===== src/rtl/ham_pkg.sv =====
// -----------------------------------------------------------------------------
// ham_pkg
// Shared constants for the Hamming coder family (data and codeword widths)
// plus a constant-foldable ceil(log2) helper for sizing pointers and counters.
// No ports; imported by ham_tag_fifo and ham_coder_arb.
// -----------------------------------------------------------------------------
package ham_pkg;

  localparam int HAM_DW = 16;  // data word width
  localparam int HAM_CW = 21;  // codeword width (16 data + 5 check bits)

  // ceil(log2(value)); returns 0 for value <= 1
  function automatic int clog2(input int value);
    int res;
    res = 0;
    for (int i = 0; i < 31; i++) begin
      if ((32'sd1 <<< i) < value) begin
        res = i + 1;
      end else begin
        res = res;
      end
    end
    return res;
  endfunction

endpackage


===== src/rtl/ham_tag_fifo.sv =====
// -----------------------------------------------------------------------------
// ham_tag_fifo
// Small synchronous FIFO holding the requester ID of every word issued to the
// coder, so returned codewords can be steered back in issue order.
// Ports:
//   clk_i, rst_i       clock, synchronous active-high reset
//   push_i, din_i      write a tag (ignored when full)
//   pop_i              drop the head tag (ignored when empty)
//   dout_o             tag at the read pointer (head)
//   full_o, empty_o    occupancy flags
//   cnt_o              number of stored tags (0..DEPTH)
// DEPTH must be a power of two >= 2 so the pointers wrap naturally.
// -----------------------------------------------------------------------------
module ham_tag_fifo
  import ham_pkg::*;
#(
  parameter int W     = 2,
  parameter int DEPTH = 4,
  localparam int AW   = (DEPTH > 1) ? clog2(DEPTH) : 1,
  localparam int CNTW = clog2(DEPTH) + 1
) (
  input  logic            clk_i,
  input  logic            rst_i,
  input  logic            push_i,
  input  logic [W-1:0]    din_i,
  input  logic            pop_i,
  output logic [W-1:0]    dout_o,
  output logic            full_o,
  output logic            empty_o,
  output logic [CNTW-1:0] cnt_o
);

  logic [W-1:0]    mem [DEPTH];
  logic [AW-1:0]   rd;
  logic [AW-1:0]   wr;
  logic [CNTW-1:0] cnt;
  logic            do_push;
  logic            do_pop;

  assign full_o  = (cnt == CNTW'(DEPTH));
  assign empty_o = (cnt == {CNTW{1'b0}});
  assign do_push = push_i && !full_o;
  assign do_pop  = pop_i && !empty_o;
  assign dout_o  = mem[rd];
  assign cnt_o   = cnt;

  // Storage, pointers and occupancy; pointers wrap modulo DEPTH by width.
  always_ff @(posedge clk_i) begin
    if (rst_i) begin
      rd  <= {AW{1'b0}};
      wr  <= {AW{1'b0}};
      cnt <= {CNTW{1'b0}};
      for (int i = 0; i < DEPTH; i++) begin
        mem[i] <= {W{1'b0}};
      end
    end else begin
      if (do_push) begin
        mem[wr] <= din_i;
        wr      <= wr + AW'(1);
      end
      if (do_pop) begin
        rd <= rd + AW'(1);
      end
      case ({do_push, do_pop})
        2'b10:   cnt <= cnt + CNTW'(1);
        2'b01:   cnt <= cnt - CNTW'(1);
        default: cnt <= cnt;  // idle, or push and pop cancel out
      endcase
    end
  end

endmodule


===== src/rtl/ham_coder_arb.sv =====
// -----------------------------------------------------------------------------
// ham_coder_arb
// Round-robin arbiter sharing one in-order Hamming coder between N requesters.
// The granted word goes to the coder through a registered stage; the winner's
// ID is queued in a tag FIFO and used to steer each returned codeword back.
// Ports:
//   clk_i, rst_i                      clock, synchronous active-high reset
//   req_dat_i/req_vld_i/req_rdy_o     N requester ports (word k at [k*DW +: DW])
//   cod_dat_o/cod_vld_o/cod_rdy_i     data towards the coder (registered)
//   cod_dat_i/cod_vld_i/cod_rdy_o     codewords back from the coder
//   rsp_dat_o/rsp_vld_o/rsp_rdy_i     shared response bus, one-hot valid
//   inflight_o                        words issued and not yet returned
//   err_o                             sticky: codeword seen with no tag queued
// -----------------------------------------------------------------------------
module ham_coder_arb
  import ham_pkg::*;
#(
  parameter int N     = 4,
  parameter int DW    = HAM_DW,
  parameter int CW    = HAM_CW,
  parameter int DEPTH = 4,
  localparam int IW   = (N > 1) ? clog2(N) : 1,
  localparam int CNTW = clog2(DEPTH) + 1
) (
  input  logic            clk_i,
  input  logic            rst_i,
  input  logic [N*DW-1:0] req_dat_i,
  input  logic [N-1:0]    req_vld_i,
  output logic [N-1:0]    req_rdy_o,
  output logic [DW-1:0]   cod_dat_o,
  output logic            cod_vld_o,
  input  logic            cod_rdy_i,
  input  logic [CW-1:0]   cod_dat_i,
  input  logic            cod_vld_i,
  output logic            cod_rdy_o,
  output logic [CW-1:0]   rsp_dat_o,
  output logic [N-1:0]    rsp_vld_o,
  input  logic [N-1:0]    rsp_rdy_i,
  output logic [CNTW-1:0] inflight_o,
  output logic            err_o
);

  logic [DW-1:0]   words [N];
  logic [IW-1:0]   ptr;
  logic [IW-1:0]   grant;
  logic [IW-1:0]   head;
  logic            any_req;
  logic            can_issue;
  logic            issue;
  logic            pop;
  logic            fifo_full;
  logic            fifo_empty;
  logic [CNTW-1:0] cnt;

  // First requester with a valid word, scanning from start upward modulo N.
  function automatic logic [IW-1:0] rr_pick(input logic [IW-1:0] start,
                                            input logic [N-1:0]  vld);
    logic [IW-1:0] pick;
    logic [IW-1:0] idx;
    logic          found;
    int            s;
    pick  = start;
    found = 1'b0;
    for (int i = 0; i < N; i++) begin
      s = int'(start) + i;
      if (s >= N) begin
        s = s - N;
      end else begin
        s = s;
      end
      idx = IW'(s);
      if (!found && vld[idx]) begin
        pick  = idx;
        found = 1'b1;
      end else begin
        found = found;
      end
    end
    return pick;
  endfunction

  function automatic logic [N-1:0] onehot(input logic [IW-1:0] idx);
    logic [N-1:0] r;
    r      = {N{1'b0}};
    r[idx] = 1'b1;
    return r;
  endfunction

  for (genvar k = 0; k < N; k++) begin : g_words
    assign words[k] = req_dat_i[k*DW +: DW];
  end

  assign any_req = |req_vld_i;
  assign grant   = rr_pick(ptr, req_vld_i);
  // The output stage frees up when empty or being taken this cycle; a full tag
  // FIFO blocks issue even if a pop happens in the same cycle.
  assign can_issue = (!cod_vld_o || cod_rdy_i) && !fifo_full;
  assign issue     = |req_rdy_o;
  assign pop       = cod_vld_i && cod_rdy_o;
  assign rsp_dat_o = cod_dat_i;
  assign inflight_o = cnt;

  // Grant handshake and return-path steering (all handshakes off in reset).
  always_comb begin
    req_rdy_o = {N{1'b0}};
    rsp_vld_o = {N{1'b0}};
    cod_rdy_o = 1'b0;
    if (!rst_i && can_issue && any_req) begin
      req_rdy_o = onehot(grant);
    end else begin
      req_rdy_o = {N{1'b0}};
    end
    // An orphan codeword (no tag queued) is neither accepted nor forwarded.
    if (!rst_i && !fifo_empty) begin
      cod_rdy_o = rsp_rdy_i[head];
      if (cod_vld_i) begin
        rsp_vld_o = onehot(head);
      end else begin
        rsp_vld_o = {N{1'b0}};
      end
    end else begin
      cod_rdy_o = 1'b0;
    end
  end

  // Issue register, round-robin pointer and sticky orphan flag.
  always_ff @(posedge clk_i) begin
    if (rst_i) begin
      ptr       <= {IW{1'b0}};
      cod_dat_o <= {DW{1'b0}};
      cod_vld_o <= 1'b0;
      err_o     <= 1'b0;
    end else begin
      if (issue) begin
        cod_dat_o <= words[grant];
        cod_vld_o <= 1'b1;
        ptr       <= (grant == IW'(N - 1)) ? {IW{1'b0}} : grant + IW'(1);
      end else if (cod_rdy_i) begin
        cod_vld_o <= 1'b0;
      end else begin
        cod_vld_o <= cod_vld_o;  // stalled: hold word and valid
      end
      if (cod_vld_i && fifo_empty) begin
        err_o <= 1'b1;
      end else begin
        err_o <= err_o;
      end
    end
  end

  ham_tag_fifo #(
    .W     (IW),
    .DEPTH (DEPTH)
  ) u_tags (
    .clk_i   (clk_i),
    .rst_i   (rst_i),
    .push_i  (issue),
    .din_i   (grant),
    .pop_i   (pop),
    .dout_o  (head),
    .full_o  (fifo_full),
    .empty_o (fifo_empty),
    .cnt_o   (cnt)
  );

endmodule


===== config.mk =====
export PLATFORM = ihp-sg13g2
export DESIGN_NAME = ham_coder_arb
export DESIGN_NICKNAME = d
export VERILOG_FILES = /design/src/rtl/ham_pkg.sv /design/src/rtl/ham_tag_fifo.sv /design/src/rtl/ham_coder_arb.sv
export SDC_FILE = /design/constraint.sdc
export NUM_CORES = 1
export LEC_CHECK = 0
export BUFFER_PORTS_ARGS = -buffer_cell sg13g2_buf_2
export CORE_ASPECT_RATIO = 0.9
export CORE_UTILIZATION = 46
export DETAILED_ROUTE_END_ITERATION = 12
export GPL_ROUTABILITY_DRIVEN = 0
export PLACE_DENSITY_LB_ADDON = 0.25
export SYNTH_ARGS = -nofsm -noshare
export SYNTH_HDL_FRONTEND = slang
export SYNTH_SLANG_ARGS = --single-unit

===== constraint.sdc =====
create_clock -name clk_i -period 1.4 [get_ports clk_i]
set_input_delay 0.28 -clock clk_i [delete_from_list [all_inputs] [get_ports clk_i]]
set_output_delay 0.28 -clock clk_i [all_outputs]
set_load 0.02 [all_outputs]

---- After elaboration in Yosys (flattened, before gate mapping) ----
Memories as Yosys holds them, arrays and structs flattened. A register that Yosys moved wholly into a read port is not among the register bits.
Index checks and enable logic that the tools add are counted.
word-level totals
  register bits after elaboration ......... 27
  memory bits (writable) .................. 8
  input bits .............................. 97
  output and inout bits ................... 51
  word-level logic and storage cells ...... 111
  memories ................................ 1
memory list
  name        words  bits a word  read ports  clocked after memory_dff  write ports  line                RTL
  u_tags.mem  4      2            1           1                         4            ham_tag_fifo.sv:33  logic [W-1:0] mem [DEPTH];
cells by class
  add/sub/neg operators ................... 12
  order comparisons ....................... 13
  equal/unequal tests ..................... 4
  multiplexer cells ....................... 46
  bitwise operators ....................... 1
  reduce and logical (&&, ||, !) cells .... 27
operators by type and width
  kind                                                  count
  binary-select mux 16 bit (select 2 bit)               1
  2-to-1 mux 16 bit                                     2
  2-to-1 mux 2 bit                                      13
  2-to-1 mux 1 bit                                      19
  < comparator 2 x 3 -> 1 bit (second input constant)   6
  logical AND 1 bit                                     13
  >= comparator 3 bit (second input constant)           4
  2-to-1 mux 4 bit                                      3
  binary-select mux 1 bit (select 2 bit)                5
  OR reduction 4 bit                                    2
  subtractor 2 x 1 -> 2 bit (second input constant)     4
  zero test 1 bit                                       7
  adder 2 x 1 -> 2 bit (second input constant)          3
  adder 2 x 2 -> 3 bit (second input constant)          2
  case mux 3 bit (2 select lines)                       1
  demux 1 bit (select 2 bit)                            2
  equality test 2 bit (second input constant)           2
  >= comparator 2 x 1 -> 1 bit (second input constant)  2
  nonzero test 2 bit                                    2
  adder 2 x 1 -> 3 bit (second input constant)          1
  adder 3 x 1 -> 3 bit (second input constant)          1
  equality test 3 bit (second input constant)           1
  >= comparator 2 x 3 -> 1 bit (second input constant)  1
  zero test 3 bit                                       1
  5 further kinds                                       5

---- Logic depth before layout (Yosys ltp) ----
Gate-level depths: netlist (run 1).
  depth in word-level cells ............... 26
  depth in mapped cells ................... 8
  mapped depth without buffers ............ 6

---- By module ----
Synthesis (run 1) repeated with hierarchy kept, for this count alone.
unflattened totals
  cells, all modules ...................... 384
  area, all modules ....................... 5,274.5 um2
by module, submodules not included
  module         instances  cells an instance  area an instance (um2)  seq. area each (um2)
  ham_coder_arb  1          288                3,588.9                 979.8
  ham_tag_fifo   1          96                 1,685.6                 832.8

---- Worst setup path before layout (run 1) ----
Ideal clock, no wire load.
  path kind ............................... reg-to-output
  start ................................... register u_tags.cnt[0] (netlist: u_tags.cnt_o[0])
  end ..................................... output req_rdy_o[0]
  data arrival time ....................... 1.099 ns
  required time ........................... 1.120 ns
  slack ................................... 0.021 ns
  cell stages (with the launch flop) ...... 8
  buffers on the path ..................... 2
  path through ............................ dfrbpq_1 nor2_2 a22oi_1 and2_1 buf_1 buf_1 nand2_1 nor2_1
on the way
  cells in the longest elaborated chain, start to end .. 6
RTL lines
  item                            line                  RTL
  start, declared                 ham_tag_fifo.sv:36    logic [CNTW-1:0] cnt;
  start signal, assigned          ham_tag_fifo.sv:52    cnt <= {CNTW{1'b0}};
  start signal, assigned          ham_tag_fifo.sv:65    2'b10: cnt <= cnt + CNTW'(1);
  start signal, assigned          ham_tag_fifo.sv:66    2'b01: cnt <= cnt - CNTW'(1);
  equality test 3 bit             ham_tag_fifo.sv:40    assign full_o = (cnt == CNTW'(DEPTH));
  zero test 1 bit                 ham_coder_arb.sv:97   assign can_issue = (!cod_vld_o || cod_rdy_i) && !fifo_full;
  logical AND 1 bit               ham_coder_arb.sv:97
  logical AND 1 bit (2 in a row)  ham_coder_arb.sv:108  if (!rst_i && can_issue && any_req) begin
  2-to-1 mux 4 bit                ham_coder_arb.sv:108
  end, declared                   ham_coder_arb.sv:29   output logic [N-1:0] req_rdy_o,
Every way passes these cells.

==> results.py, run 1 <==
metrics = {
    "critical_path": {
        "r2r_cells": 10,
        "r2r_end": "cod_dat_o[3]",
        "critPathKind": "flip-flop to output pin",
        "startpoint_type": "flip-flop",
        "path_max_fanout": 2,
        "endpoint_kind": "output pin",
        "r2r_slack_ns": 0.04,
        "required_ns": 1.12,
        "arrival_ns": 1.10,
        "r2r_start": "ptr[0]",
    },
    "global_routing": {
        "grt_pass1_vias": 2159,
        "grt_max_degree": 9,
        "grt_overflow": 0,
        "antenna_found_initial": 0,
        "track_usage_pct": 7.94,
        "grt_pass1_wl_mm": 14.8,
    },
    "sta": {
        "worst_pin_slew_ns": 0.257,
        "drv_fanout": 0,
        "clock_skew_ns": 0.00452,
        "finalSetupViolCount": 0,
        "rsz0062_at_grt": "true",
        "fmax_mhz": 725,
        "maxSlewViolCount": 0,
        "timing.slew.headroom_pct": 89.7,
        "holdWs_ns": 0.248,
        "period_share_pct": 98.5,
        "period_minus_slack_ns": 1.38,
        "hold_viol": 0,
        "finalSetupTns_ns": 0,
        "worst_slack_ns": 0.0208,
    },
    "synthesis": {
        "synth_most_common_cell": "nand2_1",
        "syn_area_per_cell_um2": 17.1,
        "synth_cell_types": 29,
        "synthTopCellsByArea": "dfrbpq_1 (44%), mux4_1 (17%), nand2_1 (7.5%), o21ai_1 (6.1%), buf_1 (5.4%)",
        "synth_commonest_cells": "nand2_1 (43), dfrbpq_1 (37), buf_1 (31), o21ai_1 (28), nor2_1 (20)",
        "ys_warn_count": 1,
        "seq_area_frac_synth_pct": 43.6,
        "synth_top_area_share_pct": 43.6,
        "synth_ff_type": "dfrbpq_1",
        "yosys_register_bits": 37,
        "syn_inst": 243,
        "synth_top_area_cell": "dfrbpq_1",
        "syn_area_um2": 4160,
    },
    "floorplanning": {
        "n_tap_cell": 0,
        "rows": 23,
        "initial_utilization_pct": 47.9,
        "num_io_pins": 148,
        "dieArea_um2": 16900,
        "die_y_um": 125,
        "design.core.area_um2": 8680,
        "die_w_um": 135,
    },
    "clock_network": {
        "ctsLongestPathBuffers": 2,
        "clk_latency_ns": 0.22,
        "numCtsBuffers": 9,
        "clkTransAtPathRegs_ns": 0.04,
        "htreeDepth": 3,
        "cts_tree": "built",
        "clock_sinks": 37,
        "root_buffer": "buf_4",
    },
    "route": {
        "drtIter0Drc": 119,
        "drc": 0,
        "wl_metal2_mm": 5.92,
        "route.metal4.wl_um": 190,
        "via_count": 2107,
        "wl_metal3_mm": 3.69,
        "wire_per_inst_um": 24.4,
        "viasPerCell": 5.24,
        "ant_nets": 0,
        "drtPass1Iterations": 4,
        "wl_mm": 9.80,
    },
    "power": {
        "power_density_nw_per_um2": 609,
        "power.share.clock_pct": 14.1,
        "power.share.sequential_pct": 52.1,
        "pwr-share-comb_pct": 33.8,
        "switching_share_pct": 25.7,
        "p_switching_mw": 0.895,
        "leakagePower_nw": 219,
        "internal_power_mw": 2.58,
        "ir_worst_vdd_mv": 5.25,
        "p_total_mw": 3.48,
    },
    "run_status": {
        "status": "finished clean",
    },
    "place": {
        "dpl_cell_area_um2": 5350,
        "hpwl_mm": 8.06,
        "numPortBuffers": 105,
        "dp_cells": 376,
        "dp_slack_ns": -0.00105,
    },
    "final_layout": {
        "fillCellCount": 457,
        "drive_gt1_share_pct": 34.8,
        "syn2layout_area_growth_pct": 37.3,
        "finalNonFillerCells": 402,
        "post-route-util_pct": 65.8,
        "final_nets": 498,
        "fin_area_um2": 5710,
        "diodes": 0,
    },
    "min_path": {
        "hold_depth": 3,
        "hp-start": "cod_vld_i",
        "holdPathEnd": "err_o",
        "hold_class": "input pin to flip-flop",
    },
    "run": {
        "max_cap_violations": 0,
    },
}
-- state kept, by name, summed over array words and instances (netlist names), named ones only --
| name | count |
|---|---|
| cod_dat_o | 16 |
| u_tags.rd | 2 |
| cod_vld_o | 1 |
| u_tags.wr | 2 |
| err_o | 1 |
| ptr | 2 |
| u_tags.cnt_o | 3 |
| u_tags.mem | 8 |
-- how the worst max path moves through the flow --
stage / startpoint / end / slack [ns] / depth (start not counted)
final: flip-flop / cod_rdy_o / 0.02 / 4
after global routing: ptr[0] / req_rdy_o[0] / -0.06 / 8
after CTS: ptr[0] / req_rdy_o[1] / -0.03 / 6
after detailed placement: req_vld_i[3] / cod_dat_o[2] / -0.001 / 8
after global placement: req_vld_i[3] / cod_dat_o[7] / 0.02 / 8
after floorplan: u_tags.cnt_o[0] / req_rdy_o[0] / 0.02 / 7
-- critical path, stage by stage (launching register included) --
cell      delay (ns)
dfrbpq_2        0.21
mux4_1          0.25
mux4_1          0.23
and2_1          0.09
buf_2           0.09
-- what timing repair did --
action	4_1_cts	5_1_grt
resized for setup	6	18
hold buffers	0	0
pin swaps	1	2
setup buffers	5	11
setup endpoints to repair	5	12
-- cells in the final DEF, fill, tap and decap left out --
| master | synthesis | routed |
|---|---|---|
| a22oi_1 | 1 | 1 |
| nor3_1 | 3 | 3 |
| buf_4 | 0 | 9 |
| a21o_1 | 3 | 3 |
| and2_1 | 5 | 2 |
| inv_1 | 5 | 8 |
| nor2_2 | 1 | 5 |
| and2_2 | 0 | 3 |
| or2_1 | 1 | 1 |
| nand2_1 | 43 | 42 |
| mux4_1 | 19 | 19 |
| and3_1 | 1 | 1 |
| nor2_1 | 20 | 16 |
| xnor2_1 | 5 | 5 |
| dfrbpq_1 | 37 | 32 |
| nand3b_1 | 4 | 4 |
| nor2b_1 | 3 | 3 |
| a21oi_1 | 4 | 4 |
| nand2b_1 | 6 | 5 |
| nand3_1 | 9 | 9 |
| buf_8 | 1 | 8 |
| nand2b_2 | 0 | 1 |
| nand4_1 | 2 | 2 |
| a21oi_2 | 1 | 1 |
| tiehi | 1 | 37 |
| nand2_2 | 0 | 1 |
| mux2_1 | 1 | 1 |
| o21ai_1 | 28 | 28 |
| buf_1 | 31 | 34 |
| or3_1 | 1 | 1 |
| xor2_1 | 1 | 1 |
| nor3_2 | 2 | 2 |
| buf_2 | 4 | 105 |
| dfrbpq_2 | 0 | 5 |
-- kinds of logic after synthesis --
logic type	count (synthesis)	share of synthesized area [%]
muxes	20	17.8
DFF	37	43.6
AOI/OAI and AO/OA	37	8.51
buffers and inverters	41	7.50
other	1	0.175
and+or+nand+nor	101	20.3
xor gates and xnor gates	6	2.09
-- layer usage --
| metal | GRT usage [%] | up-vias | share of wire [%] |
|---|---|---|---|
| Metal4 | 0.245 | 0 | 1.9 |
| Metal1 | - | 1149 | - |
| Metal3 | 11.2 | 47 | 38 |
| Metal2 | 21.5 | 911 | 60 |
| Metal5 | 0 | - | 0 |
-- cell type report --
type                    count  area, µm²  share of cell area [%]
multi-input cells         164       2060                    36.0
clock inverters             3       16.3                   0.286
inverters                   5       27.2                   0.477
clock buffers               9        131                    2.29
tie cells                  37        269                    4.70
flip-flops and latches     37       1820                    31.9
repair buffers            147       1390                    24.3
-- power groups by stage --
stage	sequential (mW)	clock (mW)	combinational, mW
floorplan	1.89	0	0.664
global placement	1.81	0	1.07
detailed placement	1.82	0	1.09
CTS	1.81	0.506	1.11
global route	1.83	0.553	1.27
finish	1.81	0.492	1.18
No activity file was read; power rests on OpenSTA's default activity.
==> run 2: changes to the inputs <==
Settings changed: ABC_AREA set to 1, CORE_UTILIZATION 46 to 48.
Clock period 1.4 ns to 1.5 ns, I/O delays scaled along.
==> run 2 against run 1 <==
Effect of this change:
- register-to-register slack got worse by 0.28 ns
- combinational power grew to 3.8 times the previous value
- flip-flop and latch count unchanged
- synthesized area grew 15%
- die area is 7.5% higher
- worst hold slack worse by 0.0044 ns
- the flow now finishes with violations (negative setup slack)
- wire length is 28% higher
- non-clock buffer count is 34 higher
- clock skew down 0.0016 ns
- critical endpoint is now req_rdy_o[0]
- critical path depth is 9 higher
- sequential power rose by 5%
- sequential share of layout area shrank 5.6 points
==> results.py, run 2 <==
metrics = {
    "run_status": {
        "status": "complete, but fails checks",
        "violations": "negative setup slack",
    },
    "place": {
        "hpwl_mm": 9.81,
        "numPortBuffers": 105,
        "dp_cells": 530,
        "dp_slack_ns": -0.186,
    },
    "route": {
        "drtPass1Iterations": 4,
        "wl_mm": 12.6,
        "wire_per_inst_um": 22.1,
        "via_count": 3043,
        "drtIter0Drc": 207,
        "drc": 0,
        "ant_nets": 0,
        "viasPerCell": 5.36,
    },
    "power": {
        "ir_worst_vdd_mv": 12.0,
        "p_total_mw": 6.87,
        "power_density_nw_per_um2": 995,
        "leakagePower_nw": 206,
    },
    "global_routing": {
        "grt_max_degree": 9,
        "grt_pass1_wl_mm": 18.6,
        "grt_overflow": 0,
        "antenna_found_initial": 0,
        "grt_pass1_vias": 2885,
        "track_usage_pct": 9.06,
    },
    "clock_network": {
        "clock_sinks": 37,
        "clkTransAtPathRegs_ns": 0.04,
        "cts_tree": "built",
        "ctsLongestPathBuffers": 2,
        "htreeDepth": 3,
        "root_buffer": "buf_4",
        "ctsHoldBuffers": 0,
        "numCtsBuffers": 9,
        "clk_latency_ns": 0.23,
    },
    "final_layout": {
        "final_common_cell": "buf_2",
        "diodes": 0,
        "finalNonFillerCells": 568,
        "syn2layout_area_growth_pct": 44.4,
        "largest_reg_flops": 16,
        "fillCellCount": 488,
        "final_nets": 664,
        "regMostFlops": "cod_dat_o",
        "drive_gt1_share_pct": 35.2,
        "final_cell_mix": "buf_2 (110), nand3_1 (84), buf_1 (46), nor2b_1 (37), tiehi (37)",
    },
    "critical_path": {
        "r2r_start": "ptr[0]",
        "r2r_slack_ns": -0.24,
        "r2r_cells": 18,
        "critPathKind": "flip-flop to output pin",
        "required_ns": 1.20,
        "startpoint": "ptr[0]",
        "crit_top_cell": "nand2_2",
        "r2r_end": "cod_dat_o[8]",
        "arrival_ns": 1.51,
        "crit_slowest_cell": "dfrbpq_2",
        "path_max_fanout": 5,
        "crit_chain": "buf_8 > nand2_2 > nand3_1 > nand2_1 > nand2_1 > nand2_2 > nand2_2 > buf_1 > nand3_1 > nand2_2 > buf_1 > nor3_2 > buf_2",
        "startpoint_type": "flip-flop",
        "slowest_delay_ns": 0.22,
        "endpoint_kind": "output pin",
    },
    "synthesis": {
        "synth_mux_area_share_pct": 0,
        "synth_cell_types": 23,
        "syn_inst": 377,
        "synth_simple_gate_area_share_pct": 41.1,
        "synth_xor_area_share_pct": 1.21,
        "synth-compound-area-share_pct": 9.82,
        "synth_comb_area_leader": "simple AND/OR/NAND/NOR gates",
        "synth_top_area_cell": "dfrbpq_1",
        "synthTopCellsByArea": "dfrbpq_1 (38%), nand3_1 (16%), nand2_1 (8.8%), nor2b_1 (8.0%), a21o_1 (4.5%)",
        "synth_top_area_share_pct": 37.9,
        "synth_most_common_cell": "nand3_1",
        "yosys_register_bits": 37,
        "seq_area_frac_synth_pct": 37.9,
        "syn_area_um2": 4790,
        "ys_warn_count": 1,
        "synth_ff_type": "dfrbpq_1",
        "synth_commonest_cells": "nand3_1 (84), nand2_1 (58), nor2b_1 (42), dfrbpq_1 (37)",
        "syn_area_per_cell_um2": 12.7,
    },
    "sta": {
        "period_minus_slack_ns": 1.81,
        "clock_skew_ns": 0.00290,
        "rsz0062_at_grt": "true",
        "finalSetupViolCount": 20,
        "drv_fanout": 0,
        "timing.slew.headroom_pct": 91.0,
        "worst_slack_ns": -0.309,
        "maxSlewViolCount": 0,
        "worst_pin_slew_ns": 0.227,
        "hold_viol": 0,
        "fmax_mhz": 553,
        "period_share_pct": 121,
    },
    "min_path": {
        "holdPathEnd": "u_tags.cnt_o[1]",
        "hold_depth": 2,
        "hp-start": "rst_i",
        "hold_class": "input pin to flip-flop",
    },
    "floorplanning": {
        "design.core.area_um2": 9490,
        "die_w_um": 140,
        "num_io_pins": 148,
        "dieArea_um2": 18200,
        "initial_utilization_pct": 50.4,
        "n_tap_cell": 0,
        "die_y_um": 130,
        "rows": 24,
    },
    "run": {
        "max_cap_violations": 0,
    },
}
[run 2: power by group]
group | switching (mW) | internal [mW] | total, mW
sequential | 0.128 | 1.77 | 1.90
combinational | 2.25 | 2.27 | 4.51
clock | 0.233 | 0.226 | 0.459
[run 2: kinds of logic after synthesis]
logic type             Yosys count
other                            1
XOR/XNOR                         4
flip-flops                      37
buffers and inverters           58
AND/OR/NAND/NOR                232
AO/OA/AOI/OAI                   45
[run 2: metal layers]
metal	share of wire (%)	track usage [%]	vias up	routed length, µm
Metal1	-	-	1607	-
Metal2	58	24.6	1326	7250
Metal3	38	12.8	110	4760
Metal4	4.4	0.149	0	549
Metal5	0	0	-	0
[run 2: how the worst max path moves through the flow]
stage | to
detailed placement | cod_dat_o[7]
CTS | req_rdy_o[2]
global placement | cod_dat_o[4]
floorplan | req_rdy_o[0]
finish | req_rdy_o[0]
global route | req_rdy_o[0]
[run 2: what timing repair did]
action,in CTS,in global routing
gates resized for setup,17,53
setup buffers,14,13
pin swaps,7,25
setup endpoints to repair,21,36
endpoints found under the hold margin,0,0
[run 2: final cells by class]
type	count	area (µm²)	area share, %
clock buffers	9	131	1.89
clock inverters	3	16.3	0.236
inverters	20	140	2.02
multi-input cells	281	2640	38.2
flip-flops and latches	37	1820	26.3
tie cells	37	269	3.89
repair buffers	181	1900	27.5
[run 2: worst max-delay path, delay by kind of cell (launching register included)]
family,cells,cell delay (ns)
simple gates,9,0.65
buf+inv,4,0.40
flops,1,0.22
[run 2: through the flow]
| stage | utilization [%] | hold WS [ns] | TNS (ns) | instance area (µm²) |
|---|---|---|---|---|
| after floorplan | - | 0.275 | -0.0300 | 5090 |
| after global placement | 65.1 | 0.289 | -1.62 | 6180 |
| after detailed placement | 65.1 | 0.293 | -2.58 | 6180 |
| after CTS | 68.8 | 0.236 | -2.50 | 6530 |
| after global routing | 72.8 | 0.232 | -6.84 | 6910 |
| final | 72.8 | 0.243 | -3.85 | 6910 |
==> run 3: changes to the inputs <==
Settings changed: ABC_AREA 1 to unset, BUFFER_PORTS_ARGS -buffer_cell sg13g2_buf_2 to unset, CORE_UTILIZATION 48 to 63, DONT_BUFFER_PORTS set to 1.
==> run 3 against run 2 <==
Effect of this change:
- the run now ends clean
- maximum frequency increased by 27%
- wire length fell by 36%
- clock skew up 0.00073 ns
- critical path depth shrank 10
- clock-buffer cell count unchanged
- setup slack improved by 0.38 ns
- final area shrank 34%
- power is 57% lower
- via count fell by 45%
- non-clock buffer count shrank 148
- largest power group is now registers
==> results.py, run 3 (synthesis gave the netlist of run 1 again) <==
metrics = {
    "clock_network": {
        "ctsHoldBuffers": 0,
        "numCtsBuffers": 9,
        "clock_sinks": 37,
        "htreeDepth": 3,
        "cts_tree": "built",
        "clkTransAtPathRegs_ns": 0.04,
        "root_buffer": "buf_4",
        "ctsLongestPathBuffers": 2,
        "clk_latency_ns": 0.22,
    },
    "floorplanning": {
        "initial_utilization_pct": 64.7,
        "rows": 20,
        "design.core.area_um2": 6420,
        "die_w_um": 121,
        "die_y_um": 112,
        "num_io_pins": 148,
        "n_tap_cell": 0,
        "dieArea_um2": 13500,
    },
    "route": {
        "wl_mm": 8.00,
        "viasPerCell": 5.83,
        "drtPass1Iterations": 4,
        "via_count": 1680,
        "wire_per_inst_um": 27.8,
        "ant_nets": 0,
        "drtIter0Drc": 108,
        "drc": 0,
    },
    "sta": {
        "fmax_mhz": 700,
        "rsz0062_at_grt": "false",
        "clock_skew_ns": 0.00363,
        "drv_fanout": 0,
        "maxSlewViolCount": 0,
        "worst_slack_ns": 0.0715,
        "worst_pin_slew_ns": 0.296,
        "timing.slew.headroom_pct": 88.2,
        "finalSetupTns_ns": 0,
        "hold_viol": 0,
        "finalSetupViolCount": 0,
        "period_minus_slack_ns": 1.43,
        "holdWs_ns": 0.134,
        "period_share_pct": 95.2,
    },
    "place": {
        "hpwl_mm": 6.58,
        "dp_cells": 268,
        "numPortBuffers": 0,
        "dp_slack_ns": 0.0951,
    },
    "power": {
        "ir_worst_vdd_mv": 10.5,
        "power_density_nw_per_um2": 651,
        "leakagePower_nw": 137,
    },
    "global_routing": {
        "track_usage_pct": 7.81,
        "antenna_found_initial": 0,
        "grt_pass1_vias": 1688,
        "grt_overflow": 0,
        "grt_pass1_wl_mm": 11.7,
        "grt_max_degree": 15,
    },
    "run_status": {
        "status": "finished clean",
    },
    "critical_path": {
        "critPathKind": "flip-flop to output pin",
        "endpoint_kind": "output pin",
        "path_max_fanout": 4,
        "arrival_ns": 1.13,
        "startpoint_type": "flip-flop",
        "required_ns": 1.20,
        "slowest_delay_ns": 0.31,
        "crit_top_cell": "mux4_1",
        "crit_chain": "mux4_1 > mux4_1 > and2_1",
        "crit_slowest_cell": "mux4_1",
    },
    "final_layout": {
        "final_nets": 384,
        "finalNonFillerCells": 288,
        "post-route-util_pct": 71.3,
        "syn2layout_area_growth_pct": 10.2,
        "regMostFlops": "cod_dat_o",
        "multiInputGateArea_um2": 2050,
        "largest_reg_flops": 16,
        "diodes": 0,
        "final_cell_mix": "nand2_1 (41), tiehi (37), dfrbpq_1 (35), o21ai_1 (28), buf_1 (25)",
        "layout.area.seq_um2": 1820,
        "fillCellCount": 300,
        "final_common_cell": "nand2_1",
        "drive_gt1_share_pct": 10.1,
    },
    "run": {
        "max_cap_violations": 0,
    },
    "min_path": {
        "hold_class": "input pin to flip-flop",
    },
}
## run 3: cell types whose count changed in the layout (fill, tap and decap cells not counted), sizes merged, moves of 11 or more
cell   previous run  this run
buf             190        42
nand3            84         9
nand2            64        43
inv              23         8
nor2b            42         3
a21oi            19         5
a21o             17         3
o21ai             9        28
mux4              0        19
nor2             32        21
## run 3: worst max-delay path, delay by kind of cell (launching register included)
kind | cells | cell delay [ns]
DFF | 1 | 0.23
muxes | 2 | 0.54
and+or+nand+nor | 1 | 0.14
## run 3: stage by stage
stage / power [mW] / instance area, µm²
3_5_place_dp: 2.51 / 4340
4_1_cts: 2.96 / 4480
3_3_place_gp: 2.49 / 4340
5_1_grt: 3.11 / 4580
2_1_floorplan: 2.38 / 4420
6_report: 2.98 / 4580
## run 3: final cells by class
type	count	area share [%]
clock buffers	9	2.85
clock inverters	3	0.356
inverters	5	0.594
multi-input cells	164	44.7
flip-flops and latches	37	39.6
tie cells	37	5.86
repair buffers	33	6.02
## run 3: layer usage
layer   global-route usage [%]  vias up  wire (µm)
Metal2                    20.2      724       4590
Metal5                       0        -          5
Metal4                   0.281        2         86
Metal1                       -      921          -
Metal3                    11.8       33       3310
## run 3: path summary, 6_finish.rpt
check	to	startpoint	cells after the start	slack [ns]
worst min-delay path	u_tags.cnt_o[0]	rst_i	1	0.13
worst max-delay path	cod_rdy_o	flip-flop	3	0.07
worst min register to register	u_tags.mem[1][0]	u_tags.mem[1][0]	2	0.31
worst max register to register	u_tags.cnt_o[2]	flip-flop	6	0.10
## run 3: what timing repair did
item,4_1_cts,5_1_grt
pin swaps,1,2
setup endpoints to repair,2,5
gates resized for setup,0,11
endpoints found under the hold margin,0,0
gates cloned,0,0
setup buffers,0,8
## run 3: report_power, final
group | switching [mW] | total (mW) | internal (mW)
logic | 0.362 | 0.758 | 0.396
registers | 0.165 | 1.77 | 1.60
clock network | 0.230 | 0.456 | 0.226
total | 0.758 | 2.98 | 2.22
